`src/rtl/uart_rx_buffer_if.sv`:
```
// Byte-buffer host/receiver signal bundle for uart_rx_buffer.
// slave = buffer side, master = receiver/host side.
interface uart_rx_buffer_if #(
  parameter int unsigned DATA_W = 8,
  parameter int unsigned ADDR_W = 4
);
  logic [DATA_W-1:0] rx_data;
  logic              rx_done;
  logic              rd_en;
  logic              clr_err;
  logic [DATA_W-1:0] rd_data;
  logic              rd_valid;
  logic              empty;
  logic              full;
  logic [ADDR_W:0]   count;
  logic              overrun;

  modport slave (
    input  rx_data, rx_done, rd_en, clr_err,
    output rd_data, rd_valid, empty, full, count, overrun
  );

  modport master (
    output rx_data, rx_done, rd_en, clr_err,
    input  rd_data, rd_valid, empty, full, count, overrun
  );
endinterface

```
`src/rtl/uart_rx_buffer.sv`:
```
// Circular receive FIFO between the UART receiver and a host reader, with sticky overrun.
// Define UART_RX_BUFFER_OVERWRITE_EN to overwrite the oldest byte on overrun instead of dropping.
module uart_rx_buffer #(
  parameter int unsigned DATA_W = 8,
  parameter int unsigned DEPTH  = 16,
  parameter int unsigned ADDR_W = 4
) (
  input logic             p_clk,
  input logic             reset,
  uart_rx_buffer_if.slave bus
);

  logic [DATA_W-1:0] mem_q [DEPTH];
  logic [ADDR_W-1:0] wr_ptr_q, wr_ptr_d;
  logic [ADDR_W-1:0] rd_ptr_q, rd_ptr_d;
  logic [ADDR_W:0]   count_q, count_d;
  logic [DATA_W-1:0] rd_data_q, rd_data_d;
  logic              rd_valid_q, rd_valid_d;
  logic              overrun_q, overrun_d;
  logic              rx_done_q;

  logic empty, full;
  logic wr_stb, rd_accept, wr_accept, ovr_evt, mem_we;

  assign empty = (count_q == '0);
  assign full  = (count_q == (ADDR_W+1)'(DEPTH));

  always_comb begin
    wr_stb    = bus.rx_done & ~rx_done_q;
    rd_accept = bus.rd_en & ~empty;
    // A read in the same cycle frees a slot, so only an unpaired write to a full FIFO overruns.
    ovr_evt   = wr_stb & full & ~rd_accept;
    wr_accept = wr_stb & ~ovr_evt;
`ifdef UART_RX_BUFFER_OVERWRITE_EN
    mem_we    = wr_stb;
`else
    mem_we    = wr_accept;
`endif
  end

  always_comb begin
    wr_ptr_d   = wr_ptr_q;
    rd_ptr_d   = rd_ptr_q;
    count_d    = count_q;
    rd_data_d  = rd_data_q;
    rd_valid_d = rd_accept;
    overrun_d  = overrun_q;

    if (mem_we) wr_ptr_d = wr_ptr_q + ADDR_W'(1);
    if (rd_accept) begin
      rd_ptr_d  = rd_ptr_q + ADDR_W'(1);
      rd_data_d = mem_q[rd_ptr_q];
    end
`ifdef UART_RX_BUFFER_OVERWRITE_EN
    // Overwriting the oldest slot drops it, so the read side skips past it.
    if (ovr_evt) rd_ptr_d = rd_ptr_q + ADDR_W'(1);
`endif

    unique case ({wr_accept, rd_accept})
      2'b10:   count_d = count_q + (ADDR_W+1)'(1);
      2'b01:   count_d = count_q - (ADDR_W+1)'(1);
      default: count_d = count_q;
    endcase

    if (ovr_evt)          overrun_d = 1'b1;
    else if (bus.clr_err) overrun_d = 1'b0;
  end

  always_ff @(posedge p_clk) begin
    if (reset) begin
      wr_ptr_q   <= '0;
      rd_ptr_q   <= '0;
      count_q    <= '0;
      rd_data_q  <= '0;
      rd_valid_q <= 1'b0;
      overrun_q  <= 1'b0;
      rx_done_q  <= 1'b1;
    end else begin
      wr_ptr_q   <= wr_ptr_d;
      rd_ptr_q   <= rd_ptr_d;
      count_q    <= count_d;
      rd_data_q  <= rd_data_d;
      rd_valid_q <= rd_valid_d;
      overrun_q  <= overrun_d;
      rx_done_q  <= bus.rx_done;
    end
  end

  always_ff @(posedge p_clk) begin
    if (!reset && mem_we) mem_q[wr_ptr_q] <= bus.rx_data;
  end

  assign bus.rd_data  = rd_data_q;
  assign bus.rd_valid = rd_valid_q;
  assign bus.empty    = empty;
  assign bus.full     = full;
  assign bus.count    = count_q;
  assign bus.overrun  = overrun_q;

endmodule

```
`src/flat_wrapper.sv`:
```
// flat-port wrapper written by rule: the top's interface ports become plain ports
module uart_rx_buffer_flat 
#(
  parameter int unsigned DATA_W = 8,
  parameter int unsigned DEPTH  = 16,
  parameter int unsigned ADDR_W = 4
)
  (p_clk, reset, bus_rx_data, bus_rx_done, bus_rd_en, bus_clr_err, bus_rd_data, bus_rd_valid, bus_empty, bus_full, bus_count, bus_overrun);
  uart_rx_buffer_if #(.DATA_W(DATA_W), .ADDR_W(ADDR_W)) bus_i ();
  input logic p_clk;
  input logic reset;
  input wire logic [$bits(bus_i.rx_data)-1:0] bus_rx_data;
  input wire logic [$bits(bus_i.rx_done)-1:0] bus_rx_done;
  input wire logic [$bits(bus_i.rd_en)-1:0] bus_rd_en;
  input wire logic [$bits(bus_i.clr_err)-1:0] bus_clr_err;
  output wire logic [$bits(bus_i.rd_data)-1:0] bus_rd_data;
  output wire logic [$bits(bus_i.rd_valid)-1:0] bus_rd_valid;
  output wire logic [$bits(bus_i.empty)-1:0] bus_empty;
  output wire logic [$bits(bus_i.full)-1:0] bus_full;
  output wire logic [$bits(bus_i.count)-1:0] bus_count;
  output wire logic [$bits(bus_i.overrun)-1:0] bus_overrun;
  assign bus_i.rx_data = bus_rx_data;
  assign bus_i.rx_done = bus_rx_done;
  assign bus_i.rd_en = bus_rd_en;
  assign bus_i.clr_err = bus_clr_err;
  assign bus_rd_data = bus_i.rd_data;
  assign bus_rd_valid = bus_i.rd_valid;
  assign bus_empty = bus_i.empty;
  assign bus_full = bus_i.full;
  assign bus_count = bus_i.count;
  assign bus_overrun = bus_i.overrun;
  uart_rx_buffer #(.DATA_W(DATA_W), .DEPTH(DEPTH), .ADDR_W(ADDR_W)) u_core (.p_clk(p_clk), .reset(reset), .bus(bus_i));
endmodule
```
`config.mk`:
```
export PLATFORM = asap7
export DESIGN_NAME = uart_rx_buffer_flat
export DESIGN_NICKNAME = d
export VERILOG_FILES = /design/src/rtl/uart_rx_buffer_if.sv /design/src/rtl/uart_rx_buffer.sv /design/src/flat_wrapper.sv
export SDC_FILE = /design/constraint.sdc
export NUM_CORES = 1
export LEC_CHECK = 0
export BUFFER_PORTS_ARGS = -buffer_cell BUFx4_ASAP7_75t_R
export CAP_MARGIN = 30
export CORE_AREA = 1 1 14.9 15.1
export CORNER = TC
export DETAILED_ROUTE_END_ITERATION = 12
export DIE_AREA = 0 0 15.9 16.1
export PLACE_DENSITY = 0.74
export SYNTH_ARGS = -nofsm -noshare
export SYNTH_HDL_FRONTEND = slang
export SYNTH_SLANG_ARGS = --single-unit
```
`constraint.sdc`:
```
# times in ps, capacitances in fF
create_clock -name p_clk -period 420 [get_ports p_clk]
set_input_delay 84 -clock p_clk [delete_from_list [all_inputs] [get_ports p_clk]]
set_output_delay 84 -clock p_clk [all_outputs]
set_load 5 [all_outputs]
```
==> results of run 1 <==
-- layout make-up --
class                      instances  area (um^2)  area share [%]
clock inverter                    13         2.33            2.09
tap                              102         2.97            2.67
timing repair buffer              40         4.04            3.63
inverter                          91         3.98            3.57
sequential                       152         44.4            39.8
clock buffer                      19         4.01            3.60
multi-input combinational        503         49.7            44.6
-- through the flow --
| stage | hold slack, ps | total power, mW | std cells | utilization [%] | instance area (um^2) |
|---|---|---|---|---|---|
| 2_1_floorplan | 63.9 | 0.847 | 816 | - | 105 |
| 3_3_place_gp | 65.7 | 0.902 | 888 | 55.2 | 105 |
| 3_5_place_dp | 65.6 | 0.907 | 888 | 55.2 | 105 |
| 4_1_cts | 14.6 | 1.32 | 920 | 58.5 | 111 |
| 5_1_grt | 11.0 | 1.35 | 920 | 58.5 | 111 |
| 6_report | 15.6 | 1.31 | 920 | 58.5 | 111 |
-- synth_stat cells, drive strengths merged (2+ instances only) --
cell type / instances
OR3: 4
DFFHQN: 152
OA33: 14
BUF: 70
AND2: 13
XNOR2: 6
AOI21: 3
OR4: 8
OA21: 46
NOR2: 93
FA: 2
AND5: 2
OAI21: 3
NAND2: 111
OR2: 3
OA211: 73
AND4: 5
INV: 91
AO21: 98
AND3: 14
-- metal layers --
layer | global-route usage, % | vias up
M7 | 0 | -
M6 | 0 | 0
M5 | 2.04 | 0
M4 | 2.60 | 44
M3 | 18.2 | 358
M2 | 22.1 | 3688
M1 | - | 2682
-- worst register-to-register path: cells and delay by family (launching register included) --
kind	cells	stage delay [ps]
DFF	1	69
buffers and inverters	1	36
AOI/OAI and AO/OA	4	284
-- state kept, by name, summed over array words and instances (netlist names) --
| name | cells |
|---|---|
| u_core.mem_q | 128 |
| u_core.bus.rd_data | 8 |
| u_core.bus.count | 5 |
| u_core.rd_ptr_q | 4 |
| u_core.wr_ptr_q | 4 |
| u_core.bus.overrun | 1 |
| u_core.bus.rd_valid | 1 |
| u_core.rx_done_q | 1 |
-- placed cells by master (no fill, tap or decap), types with 2 or more instances in the layout --
cell type,Yosys,routed
AND2x2,13,13
AND3x1,14,14
AND4x1,3,3
AND4x2,2,2
AO21x1,84,84
AO21x2,14,14
AOI21x1,3,3
BUFx10,0,18
BUFx3,10,10
BUFx4,0,30
CKINVDCx5p33,0,3
DFFHQNx1,152,151
FAx1,2,2
INVx1,91,91
INVx5,0,3
INVx6,0,3
INVx8,0,2
NAND2x1,110,110
NOR2x1,92,92
OA211x2,73,73
OA21x2,46,46
OA33x2,14,14
OAI21x1,3,3
OR2x2,3,3
OR3x1,4,4
OR4x1,8,8
XNOR2x2,6,6
-- power by group through the flow --
stage	Clock, mW	Sequential [mW]	Combinational [mW]
after CTS	0.423	0.523	0.370
final	0.420	0.523	0.372
after global placement	0	0.537	0.365
after detailed placement	0	0.538	0.369
after global routing	0.435	0.524	0.387
after floorplan	0	0.532	0.314
-- worst paths after layout --
check             depth (start not counted)           startpoint  slack (ps)               endpoint
setup / recovery                          5   u_core.rd_ptr_q[0]          22  u_core.bus.rd_data[7]
hold / removal                            2                reset          16    u_core.bus.count[4]
hold reg to reg                           2  u_core.mem_q[15][5]          66    u_core.mem_q[15][5]
setup reg to reg                          5   u_core.rd_ptr_q[0]          22  u_core.bus.rd_data[7]
-- logic make-up (layout without fill, tap and decap cells) --
family | Yosys count | count (layout) | share of synthesized area, %
buffers and inverters | 161 | 163 | 10.2
AND/OR/NAND/NOR | 256 | 256 | 22.2
adder cells (fa/ha/maj) | 2 | 2 | 0.390
flip-flops | 152 | 152 | 42.3
XOR/XNOR | 6 | 6 | 0.919
AO/OA/AOI/OAI | 239 | 239 | 23.9
==> qor.csv, run 1 <==
stage,metric,value,unit
status,result of the run,"finished, final reports clean",
place,dpl ws,32.9,ps
sta,unrepaired setup endpoints after global routing,false,
routing,routed wl M4,154,um
final_layout,number of nets in the layout,820,
logic_synthesis,ranking of synthesized cells by area,"DFFHQNx1 42%, NAND2x1 9.2%, OA211x2 8.1%, NOR2x1 7.7%, AO21x1 7.0%",
sta,Final min period,398,ps
cts,number of hold buffers added after cts,0,
die,Initial Utilization,55.0,%
logic_synthesis,Seq cells post-synth,152,
cts,H-tree lvl count,4,
sta,f_max,2520,MHz
power_and_ir_drop,LEAKAGE,107,nW
sta,max-slew violation total from the final report,0,
logic_synthesis,"Top FF cell, synth",DFFHQNx1,
power_and_ir_drop,share of power burned in registers,39.8,%
setup_path,required time at the endpoint of the critical path,498,ps
logic_synthesis,"Cell Area, Synth",105,um^2
routing,average vias per placed instance,7.36,
setup_path,"Critical Path, Cell by Cell","BUFx10, OA211x2, OA33x2, AO21x1, OA211x2",
sta,clk_skew,7.32,ps
power_and_ir_drop,clock share of power,31.9,%
routing,routed via count,6772,
global_routing,overall routing resource usage,9.22,%
routing,routed length on M3,918,um
place,count of buffers inserted at the top-level ports,29,
logic_synthesis,post-synth net total,831,
die,number of standard-cell rows in the floorplan,51,
logic_synthesis,"area leader, netlist",DFFHQNx1,
routing,DRC violation count after routing,0,
place,sum of net half-perimeters after detailed placement,1260,um
logic_synthesis,Cell variety after synth,33,
sta,slack of the critical path,22.4,ps
cts,clock insertion delay at the later pin of the skew report,87,ps
routing,residual antenna-violating net count after detailed routing,0,
cts,root cell of the clock tree,BUFx4,
global_routing,gr ovfl total,0,
die,Die Footprint,256,um^2
final_layout,fraction of layout cells with a size suffix above 1,30.3,%
setup_path,cell family with most CP delay,compound AO/OA/AOI/OAI gates,
cts,"Gates resized, CTS repair",0,
run,number of max-capacitance violations reported,0,
global_routing,number of global-route vias before repair,6097,
power_and_ir_drop,net switching share of the total power,32.7,%
sta,slew at the pin closest to its max-slew limit,314,ps
routing,number of iterations in the first detailed-routing pass,4,
setup_path,buffer and inverter count on the worst path,1,
die,core region area,190,um^2
power_and_ir_drop,internal power,0.884,mW
routing,number of DRC markers in iteration 0,172,
routing,DRT M2 WL,780,um
cts,Clock Tree Buf Depth,2,
hold_path,Hold Crit Class,primary input to register,
logic_synthesis,register area share after synthesis,42.3,%
setup_path,type of origin of the critical path,register,
power_and_ir_drop,Comb power frac,28.3,%
setup_path,CP endpoint kind,register,
sta,final-layout setup total negative slack,0,ps
setup_path,"Arr. time, crit path",475,ps
routing,aggregate routed wire length,1890,um
logic_synthesis,Synth async-reset ratio,0,%
cts,post-CTS setup repair buffer count,0,
global_routing,first-pass GRT wire length,3020,um
final_layout,fillcell total,982,
cts,"CTS clk-pin slew, worst paths",18,ps
place,weighted congestion at the end of routability-driven global placement,0.557,
routing,top routing layer used,M5,
sta,final worst path period share,94.7,%
die,ports placed on the boundary,30,
sta,worst slew margin relative to its limit,1.79,%
setup_path,largest driver fanout on the critical path,125,
power_and_ir_drop,switching power of the nets,0.429,mW
power_and_ir_drop,worst vdd ir,3.62,mV
cts,clock sink count,152,
cts,clock tree from TritonCTS,done,
logic_synthesis,Yosys top cell area share,42.3,%
die,die height,16.1,um
logic_synthesis,count of mapped cells out of synthesis,816,
die,Die Wd,15.9,um
routing,routed length per placed instance,2.05,um
sta,Final setup viols,0,
setup_path,class of the most critical setup path,register to register,
setup_path,cell mode on critical path,OA211x2,
final_layout,layout-stage area growth over the synthesis result,6.39,%
logic_synthesis,average cell area after synthesis,0.128,um^2
cts,clock buffers created by TritonCTS,17,
final_layout,antenna fix cells,0,
power_and_ir_drop,total power divided by cell area,11800,mW/mm^2
sta,final hold violations,0,
setup_path,largest stage delay on the critical path,86,ps
global_routing,largest net degree at the start of global routing,126,
logic_synthesis,Ys Warns,1,
setup_path,crit path max-delay cell type,OA211x2,
(Power assumes the default switching activity.)
==> run 2: changes to the inputs <==
--- a/config.mk
+++ b/config.mk
@@ -5,13 +5,14 @@
 export SDC_FILE = /design/constraint.sdc
 export NUM_CORES = 1
 export LEC_CHECK = 0
+export ABC_AREA = 1
 export BUFFER_PORTS_ARGS = -buffer_cell BUFx4_ASAP7_75t_R
 export CAP_MARGIN = 30
-export CORE_AREA = 1 1 14.9 15.1
+export CORE_AREA = 1 1 16.7 16.9
 export CORNER = TC
 export DETAILED_ROUTE_END_ITERATION = 12
-export DIE_AREA = 0 0 15.9 16.1
-export PLACE_DENSITY = 0.74
+export DIE_AREA = 0 0 17.7 17.9
+export PLACE_DENSITY = 0.73
 export SYNTH_ARGS = -nofsm -noshare
 export SYNTH_HDL_FRONTEND = slang
 export SYNTH_SLANG_ARGS = --single-unit
==> run 2 against run 1 <==
Combinational power is 6.2% higher. Utilization is 2.0 points lower. Critical path depth is 1 lower. Clock skew is 0.97 ps higher. Die area is 24% higher. Sequential power is 3% lower. Final area is 24% higher. Highest routed layer unchanged. Maximum frequency is 13% higher. Global-route usage is 0.41 points lower. Register-to-register slack better by 56 ps. Sequential share of layout area is 7.8 points lower. Power is 1.8% higher. Critical endpoint is now bus_empty.
==> qor.csv, run 2 <==
stage,metric,value,unit,change
power_and_ir_drop,worst vdd ir,5.11,mV,+41%
sta,clk_skew,8.29,ps,+0.969 ps
setup_path,"Arr. time, crit path",269,ps,-207 ps
sta,unrepaired setup endpoints after global routing,false,,
final_layout,antenna fix cells,0,,unchanged
place,count of buffers inserted at the top-level ports,29,,unchanged
die,die height,17.9,um,+11%
sta,Final setup viols,0,,unchanged
logic_synthesis,Seq cells post-synth,152,,unchanged
setup_path,required time at the endpoint of the critical path,336,ps,-162 ps
logic_synthesis,post-synth net total,965,,+16%
cts,"CTS clk-pin slew, worst paths",17,ps,about the same
setup_path,"Critical Path, Cell by Cell","NAND2x2, NOR2x1, AND2x2, BUFx4",,
global_routing,number of global-route vias before repair,7148,,+17%
final_layout,most frequent cells in the layout,"159 x OA21x2, 151 x DFFHQNx1, 130 x NOR2x1",,
routing,number of DRC markers in iteration 0,146,,-15%
cts,post-CTS setup repair buffer count,0,,unchanged
sta,final-layout setup total negative slack,0,ps,unchanged
sta,max-slew violation total from the final report,0,,unchanged
logic_synthesis,Yosys top cell area share,33.5,%,-8.8 points
cts,clock tree from TritonCTS,done,,
logic_synthesis,average cell area after synthesis,0.139,um^2,+8.5%
power_and_ir_drop,Comb power frac,29.5,%,+1.2 points
routing,residual antenna-violating net count after detailed routing,0,,unchanged
sta,f_max,2840,MHz,+13%
logic_synthesis,"Top FF cell, synth",DFFHQNx1,,
final_layout,"most common cell after layout, fill and taps aside",OA21x2,,
global_routing,overall routing resource usage,8.81,%,-0.41 points
status,result of the run,"finished, final reports clean",,
setup_path,cell family with most CP delay,simple AND/OR/NAND/NOR gates,,
power_and_ir_drop,clock share of power,32.5,%,+0.6 points
routing,DRC violation count after routing,0,,unchanged
power_and_ir_drop,internal power,0.886,mW,+0.19%
setup_path,crit path max-delay cell type,DFFHQNx1,,
setup_path,largest stage delay on the critical path,71,ps,-15 ps
place,weighted congestion at the end of routability-driven global placement,0.531,,-4.7%
die,core region area,245,um^2,+29%
cts,H-tree lvl count,4,,unchanged
global_routing,M2 track utilization from global routing,21.9,%,-0.26 points
cts,Clock Tree Buf Depth,2,,unchanged
cts,clock buffers created by TritonCTS,17,,unchanged
power_and_ir_drop,LEAKAGE,128,nW,+19%
cts,clock insertion delay at the later pin of the skew report,88,ps,about the same
setup_path,type of origin of the critical path,register,,
die,Initial Utilization,53.9,%,-1.1 points
sta,final worst path period share,84.0,%,-11 points
die,Die Footprint,317,um^2,+24%
sta,slack of the critical path,67.4,ps,+44.9 ps
power_and_ir_drop,switching power of the nets,0.452,mW,+5.2%
die,number of standard-cell rows in the floorplan,58,,+14%
routing,aggregate routed wire length,2240,um,+18%
logic_synthesis,"area leader, netlist",DFFHQNx1,,
final_layout,FF+latch area,44.3,um^2,about the same
place,placed instance area,133,um^2,+26%
final_layout,layout-stage area growth over the synthesis result,4.85,%,
logic_synthesis,ranking of synthesized cells by area,"DFFHQNx1 34%, NOR3x1 16%, OA21x2 12%, NOR2x1 8.6%, AOI21x1 5.1%",,
routing,number of iterations in the first detailed-routing pass,3,,-1
sta,Final min period,353,ps,-44.9 ps
final_layout,area of all placed cells without fillers,139,um^2,+24%
logic_synthesis,top cells by instance count after synthesis,"159 x OA21x2, 152 x DFFHQNx1, 130 x NOR2x1, 129 x NOR3x1, 62 x BUFx2",,
logic_synthesis,Synth async-reset ratio,0,%,unchanged
sta,slew at the pin closest to its max-slew limit,243,ps,-71.2 ps
run,number of max-capacitance violations reported,0,,unchanged
logic_synthesis,Cell variety after synth,29,,-12%
final_layout,max FFs per register,128,,unchanged
die,Die Wd,17.7,um,+11%
global_routing,M4 demand-to-capacity share in global routing,2.15,%,-0.44 points
setup_path,largest driver fanout on the critical path,4,,-97%
logic_synthesis,Ys Warns,1,,unchanged
power_and_ir_drop,post-layout total power,1.34,mW,+1.8%
global_routing,busiest layer in global routing,M2,,
power_and_ir_drop,total power divided by cell area,9660,mW/mm^2,-18%
global_routing,first-pass GRT wire length,3650,um,+21%
die,ports placed on the boundary,30,,unchanged
routing,average vias per placed instance,7.45,,+1.2%
routing,routed via count,7877,,+16%
logic_synthesis,most common cell in the netlist,OA21x2,,
cts,clock sink count,152,,unchanged
sta,worst hold margin,32.0,ps,+16.4 ps
cts,"Gates resized, CTS repair",0,,unchanged
global_routing,largest net degree at the start of global routing,65,,-48%
logic_synthesis,"Cell Area, Synth",132,um^2,+26%
global_routing,gr ovfl total,0,,unchanged
final_layout,register with the highest flop count,u_core.mem_q,,
sta,worst slew margin relative to its limit,24.0,%,+22 points
setup_path,class of the most critical setup path,register to primary output,,
cts,number of hold buffers added after cts,0,,unchanged
place,dpl ws,53.0,ps,+20.2 ps
power_and_ir_drop,share of power burned in registers,38.0,%,-1.8 points
final_layout,Multi-input gate area,77.2,um^2,+55%
final_layout,fraction of layout cells with a size suffix above 1,33.4,%,+3.1 points
routing,routed length per placed instance,2.12,um,+3.1%
sta,final hold violations,0,,unchanged
cts,root cell of the clock tree,BUFx4,,
power_and_ir_drop,net switching share of the total power,33.8,%,+1.1 points
place,sum of net half-perimeters after detailed placement,1340,um,+5.8%
hold_path,Hold Crit Class,primary input to register,,
logic_synthesis,register area share after synthesis,33.5,%,-8.8 points
setup_path,buffer and inverter count on the worst path,1,,unchanged
final_layout,number of nets in the layout,944,,+15%
final_layout,fillcell total,1207,,+23%
logic_synthesis,count of mapped cells out of synthesis,950,,+16%
global_routing,M3 GRT Util,17.2,%,-1.0 points
setup_path,CP endpoint kind,primary output,,
[run 2: cell count changes after synthesis, sizes merged, moves of 14 or more]
cell / before / now
NAND2: 111 / 16
AOI21: 3 / 58
INV: 91 / 46
NOR2: 93 / 176
AO21: 98 / 58
OA211: 73 / 0
BUF: 70 / 92
NOR3: 1 / 130
OA33: 14 / 0
OA21: 46 / 159
OAI21: 3 / 19
[run 2: cell families (layout without fill, tap and decap cells)]
group	after synthesis	in the layout	synth area share (%)
AO/OA/AOI/OAI	304	304	24.4
buffers and inverters	138	129	8.05
AND/OR/NAND/NOR	351	351	33.4
adder cells (fa/ha/maj)	2	2	0.309
flip-flops	152	152	33.5
XOR/XNOR	3	3	0.364
[run 2: area by class of cell]
class / instances / share of cell area, %
clock buffer: 22 / 3.44
clock inverter: 9 / 0.800
inverter: 46 / 1.53
multi-input combinational: 660 / 55.7
sequential: 152 / 32.0
tap: 116 / 2.44
timing repair buffer: 52 / 4.09
[run 2: power groups by stage]
stage | Clock, mW | Sequential (mW) | Combinational [mW]
after global placement | 0 | 0.523 | 0.395
after detailed placement | 0 | 0.523 | 0.396
after CTS | 0.438 | 0.509 | 0.397
after floorplan | 0 | 0.506 | 0.352
final | 0.435 | 0.508 | 0.395
after global routing | 0.452 | 0.510 | 0.414
[run 2: through the flow]
step           std cells  utilization [%]
2_1_floorplan        950                -
3_3_place_gp        1025             54.1
3_5_place_dp        1025             54.1
4_1_cts             1056             56.5
5_1_grt             1057             56.5
6_report            1057             56.5
[run 2: worst paths after layout]
path	from	to	slack [ps]	depth (start not counted)
worst max-delay path	u_core.bus.count[3]	bus_empty	67	4
worst min-delay path	reset	u_core.bus.count[2]	32	2
worst max register to register	u_core.rd_ptr_q[0]	u_core.bus.rd_data[3]	78	7
worst min register to register	u_core.rd_ptr_q[3]	u_core.rd_ptr_q[3]	53	1
[run 2: worst reg2reg max path, stage by stage (launching register included)]
cell      delay (ps)
DFFHQNx2         103
INVx2             26
NOR2x1            56
INVx2             55
OA22x2            41
AOI21x1           15
OAI21x1           15
AOI21x1           17
[run 2: per-layer routing]
metal | up-vias | wire length, um
M2 | 4424 | 965
M7 | - | 0
M4 | 20 | 157
M3 | 287 | 1080
M1 | 3146 | -
M5 | 0 | 34
M6 | 0 | 0
==> run 3: changes to the inputs <==
--- a/config.mk
+++ b/config.mk
@@ -12,7 +12,7 @@
 export CORNER = TC
 export DETAILED_ROUTE_END_ITERATION = 12
 export DIE_AREA = 0 0 17.7 17.9
-export PLACE_DENSITY = 0.73
+export PLACE_DENSITY = 0.76
 export SYNTH_ARGS = -nofsm -noshare
 export SYNTH_HDL_FRONTEND = slang
 export SYNTH_SLANG_ARGS = --single-unit
==> constraint.sdc (replaced) <==
# times in ps, capacitances in fF
create_clock -name p_clk -period 300 [get_ports p_clk]
set_input_delay 60 -clock p_clk [delete_from_list [all_inputs] [get_ports p_clk]]
set_output_delay 60 -clock p_clk [all_outputs]
set_load 5 [all_outputs]
==> run 3 against run 2 <==
The run now ends with negative setup slack unresolved. Clock power is 61% higher. Power up 51%. Critical path depth up 6. Routed wire length grew 3.7%. First-iteration DRC count decreased by 31%. Final area up 5.0%. Clock-buffer cell count increased by 7. Flip-flop and latch count is the same. Register-to-register slack got worse by 81 ps. Via count up 3.6%. Combinational power rose by 57%.
==> qor.csv, run 3 (same netlist as run 2, synthesis figures left out) <==
stage,metric,value,unit,change
global_routing,overall routing resource usage,8.97,%,+0.16 points
sta,final hold violations,0,,unchanged
die,Die Footprint,317,um^2,unchanged
power_and_ir_drop,share of power burned in registers,34.6,%,-3.4 points
power_and_ir_drop,net switching share of the total power,31.1,%,-2.7 points
setup_path,largest driver fanout on the critical path,7,,+3
cts,number of hold buffers added after cts,0,,unchanged
power_and_ir_drop,internal power,1.39,mW,+57%
final_layout,layout-stage area growth over the synthesis result,10.0,%,
global_routing,number of global-route vias before repair,7397,,+3.5%
cts,clock sink count,152,,unchanged
final_layout,register with the highest flop count,u_core.mem_q,,
place,dpl ws,-3.77,ps,-56.8 ps
place,sum of net half-perimeters after detailed placement,1480,um,+10%
sta,Final min period,303,ps,
routing,aggregate routed wire length,2320,um,+3.7%
die,die height,17.9,um,unchanged
global_routing,largest net degree at the start of global routing,65,,unchanged
final_layout,most frequent cells in the layout,"159 x OA21x2, 151 x DFFHQNx1, 129 x NOR2x1",,
run,number of max-capacitance violations reported,0,,unchanged
setup_path,crit path max-delay cell type,DFFHQNx1,,
power_and_ir_drop,worst vdd ir,8.94,mV,+75%
sta,final worst path period share,101,%,
cts,H-tree lvl count,4,,unchanged
cts,clock tree from TritonCTS,done,,
place,Placed Instances,1053,,+2.7%
setup_path,"Arr. time, crit path",373,ps,+105 ps
setup_path,type of origin of the critical path,register,,
cts,root cell of the clock tree,BUFx4,,
final_layout,number of nets in the layout,984,,+4.2%
die,Initial Utilization,53.9,%,unchanged
final_layout,fillcell total,1154,,-4.4%
die,core region area,245,um^2,unchanged
final_layout,area of all placed cells without fillers,145,um^2,+5.0%
sta,worst hold margin,8.21,ps,-23.8 ps
setup_path,class of the most critical setup path,register to register,,
routing,residual antenna-violating net count after detailed routing,0,,unchanged
global_routing,first-pass GRT wire length,3730,um,+2.1%
routing,number of DRC markers in iteration 0,101,,-31%
sta,worst slew margin relative to its limit,40.8,%,+17 points
setup_path,required time at the endpoint of the critical path,371,ps,+34 ps
sta,unrepaired setup endpoints after global routing,true,,
die,ports placed on the boundary,30,,unchanged
place,count of buffers inserted at the top-level ports,29,,unchanged
sta,slack of the critical path,-2.88,ps,-70.3 ps
routing,average vias per placed instance,7.43,,-0.31%
final_layout,antenna fix cells,0,,unchanged
setup_path,largest stage delay on the critical path,62,ps,-9 ps
power_and_ir_drop,Comb power frac,30.7,%,+1.2 points
hold_path,Hold Crit Class,primary input to register,,
routing,routed via count,8157,,+3.6%
cts,clock insertion delay at the later pin of the skew report,85,ps,-2 ps
power_and_ir_drop,LEAKAGE,144,nW,+13%
die,Die Wd,17.7,um,unchanged
die,number of standard-cell rows in the floorplan,58,,unchanged
routing,number of iterations in the first detailed-routing pass,3,,unchanged
final_layout,max FFs per register,128,,unchanged
cts,clock buffers created by TritonCTS,17,,unchanged
power_and_ir_drop,switching power of the nets,0.627,mW,+39%
final_layout,"most common cell after layout, fill and taps aside",OA21x2,,
place,placed instance area,136,um^2,+2.8%
cts,"CTS clk-pin slew, worst paths",15,ps,-2 ps
routing,routed length per placed instance,2.11,um,-0.21%
status,violated checks,negative setup slack,,
sta,Final setup viols,9,,+9
status,result of the run,finished with violations,,
power_and_ir_drop,clock share of power,34.7,%,+2.2 points
sta,clk_skew,5.66,ps,-2.63 ps
global_routing,gr ovfl total,0,,unchanged
final_layout,fraction of layout cells with a size suffix above 1,36.4,%,+3.0 points
place,weighted congestion at the end of routability-driven global placement,0.537,,+1.1%
cts,Clock Tree Buf Depth,2,,unchanged
power_and_ir_drop,total power divided by cell area,13900,mW/mm^2,+44%
sta,slew at the pin closest to its max-slew limit,189,ps,-53.6 ps
setup_path,CP endpoint kind,register,,
setup_path,"Critical Path, Cell by Cell","NAND2x2, BUFx3, NOR3x2, AOI21x1, BUFx6f, NAND3x2, BUFx3, BUFx6f, NOR3x1, NOR2x2",,
routing,DRC violation count after routing,0,,unchanged
sta,f_max,3300,MHz,
final_layout,Finished Layout Cells,1098,,+3.9%
sta,max-slew violation total from the final report,0,,unchanged
## run 3: changes by cell type in the layout (fill, tap and decap cells not counted), moves of 2 or more
cell	previous run	this run
BUFx10	19	22
BUFx3	12	29
BUFx6f	10	27
BUFx4f	1	5
BUFx24	2	5
BUFx12f	0	5
INVx5	4	0
BUFx4	30	28
## run 3: per-layer routing
layer | GRT usage (%) | wire, um
M3 | 18.0 | 1150
M5 | 1.87 | 33
M2 | 21.8 | 972
M4 | 2.00 | 163
M7 | 0 | 0
M6 | 0 | 0
## run 3: what timing repair did
item | 4_1_cts | 5_1_grt
cloned | 0 | 3
setup buffers | 2 | 8
resized for setup | 4 | 24
pin swaps | 3 | 10
endpoints found under the setup margin | 3 | 74
## run 3: power by group through the flow
stage	Sequential (mW)	Combinational (mW)	Clock, mW
2_1_floorplan	0.708	0.496	0
3_3_place_gp	0.718	0.599	0
3_5_place_dp	0.718	0.601	0
4_1_cts	0.699	0.615	0.705
5_1_grt	0.700	0.648	0.723
6_report	0.699	0.619	0.700
## run 3: worst max-delay path, delay by kind of cell (launching register included)
family	cells	cell delay, ps
buf+inv	4	103
simple gates	5	99
flops	1	62
compound gates	1	17
## run 3: final timing paths
kind / slack [ps] / depth (start not counted) / startpoint / end
setup / recovery: -3 / 10 / u_core.bus.count[1] / u_core.mem_q[12][1]
hold reg to reg: 54 / 1 / u_core.rd_ptr_q[3] / u_core.rd_ptr_q[3]
hold / removal: 8 / 2 / bus_rx_done / u_core.rx_done_q
setup reg to reg: -3 / 10 / u_core.bus.count[1] / u_core.mem_q[12][1]
## run 3: cell type report
class,instances,area (um^2),share of cell area [%]
repair buffers,92,11.4,7.85
well taps,116,3.38,2.33
flip-flops and latches,152,44.3,30.5
clock inverters,3,0.262,0.180
inverters,46,2.11,1.45
multi-input cells,660,77.4,53.2
clock buffers,29,6.49,4.46
## run 3: through the flow
step | power, mW | util, % | setup TNS (ps)
after floorplan | 1.20 | - | -147
final | 2.02 | 59.3 | -10.4
after global routing | 2.07 | 59.3 | -189
after global placement | 1.32 | 55.6 | -1.94
after CTS | 2.02 | 58.4 | -4.74
after detailed placement | 1.32 | 55.6 | -5.92
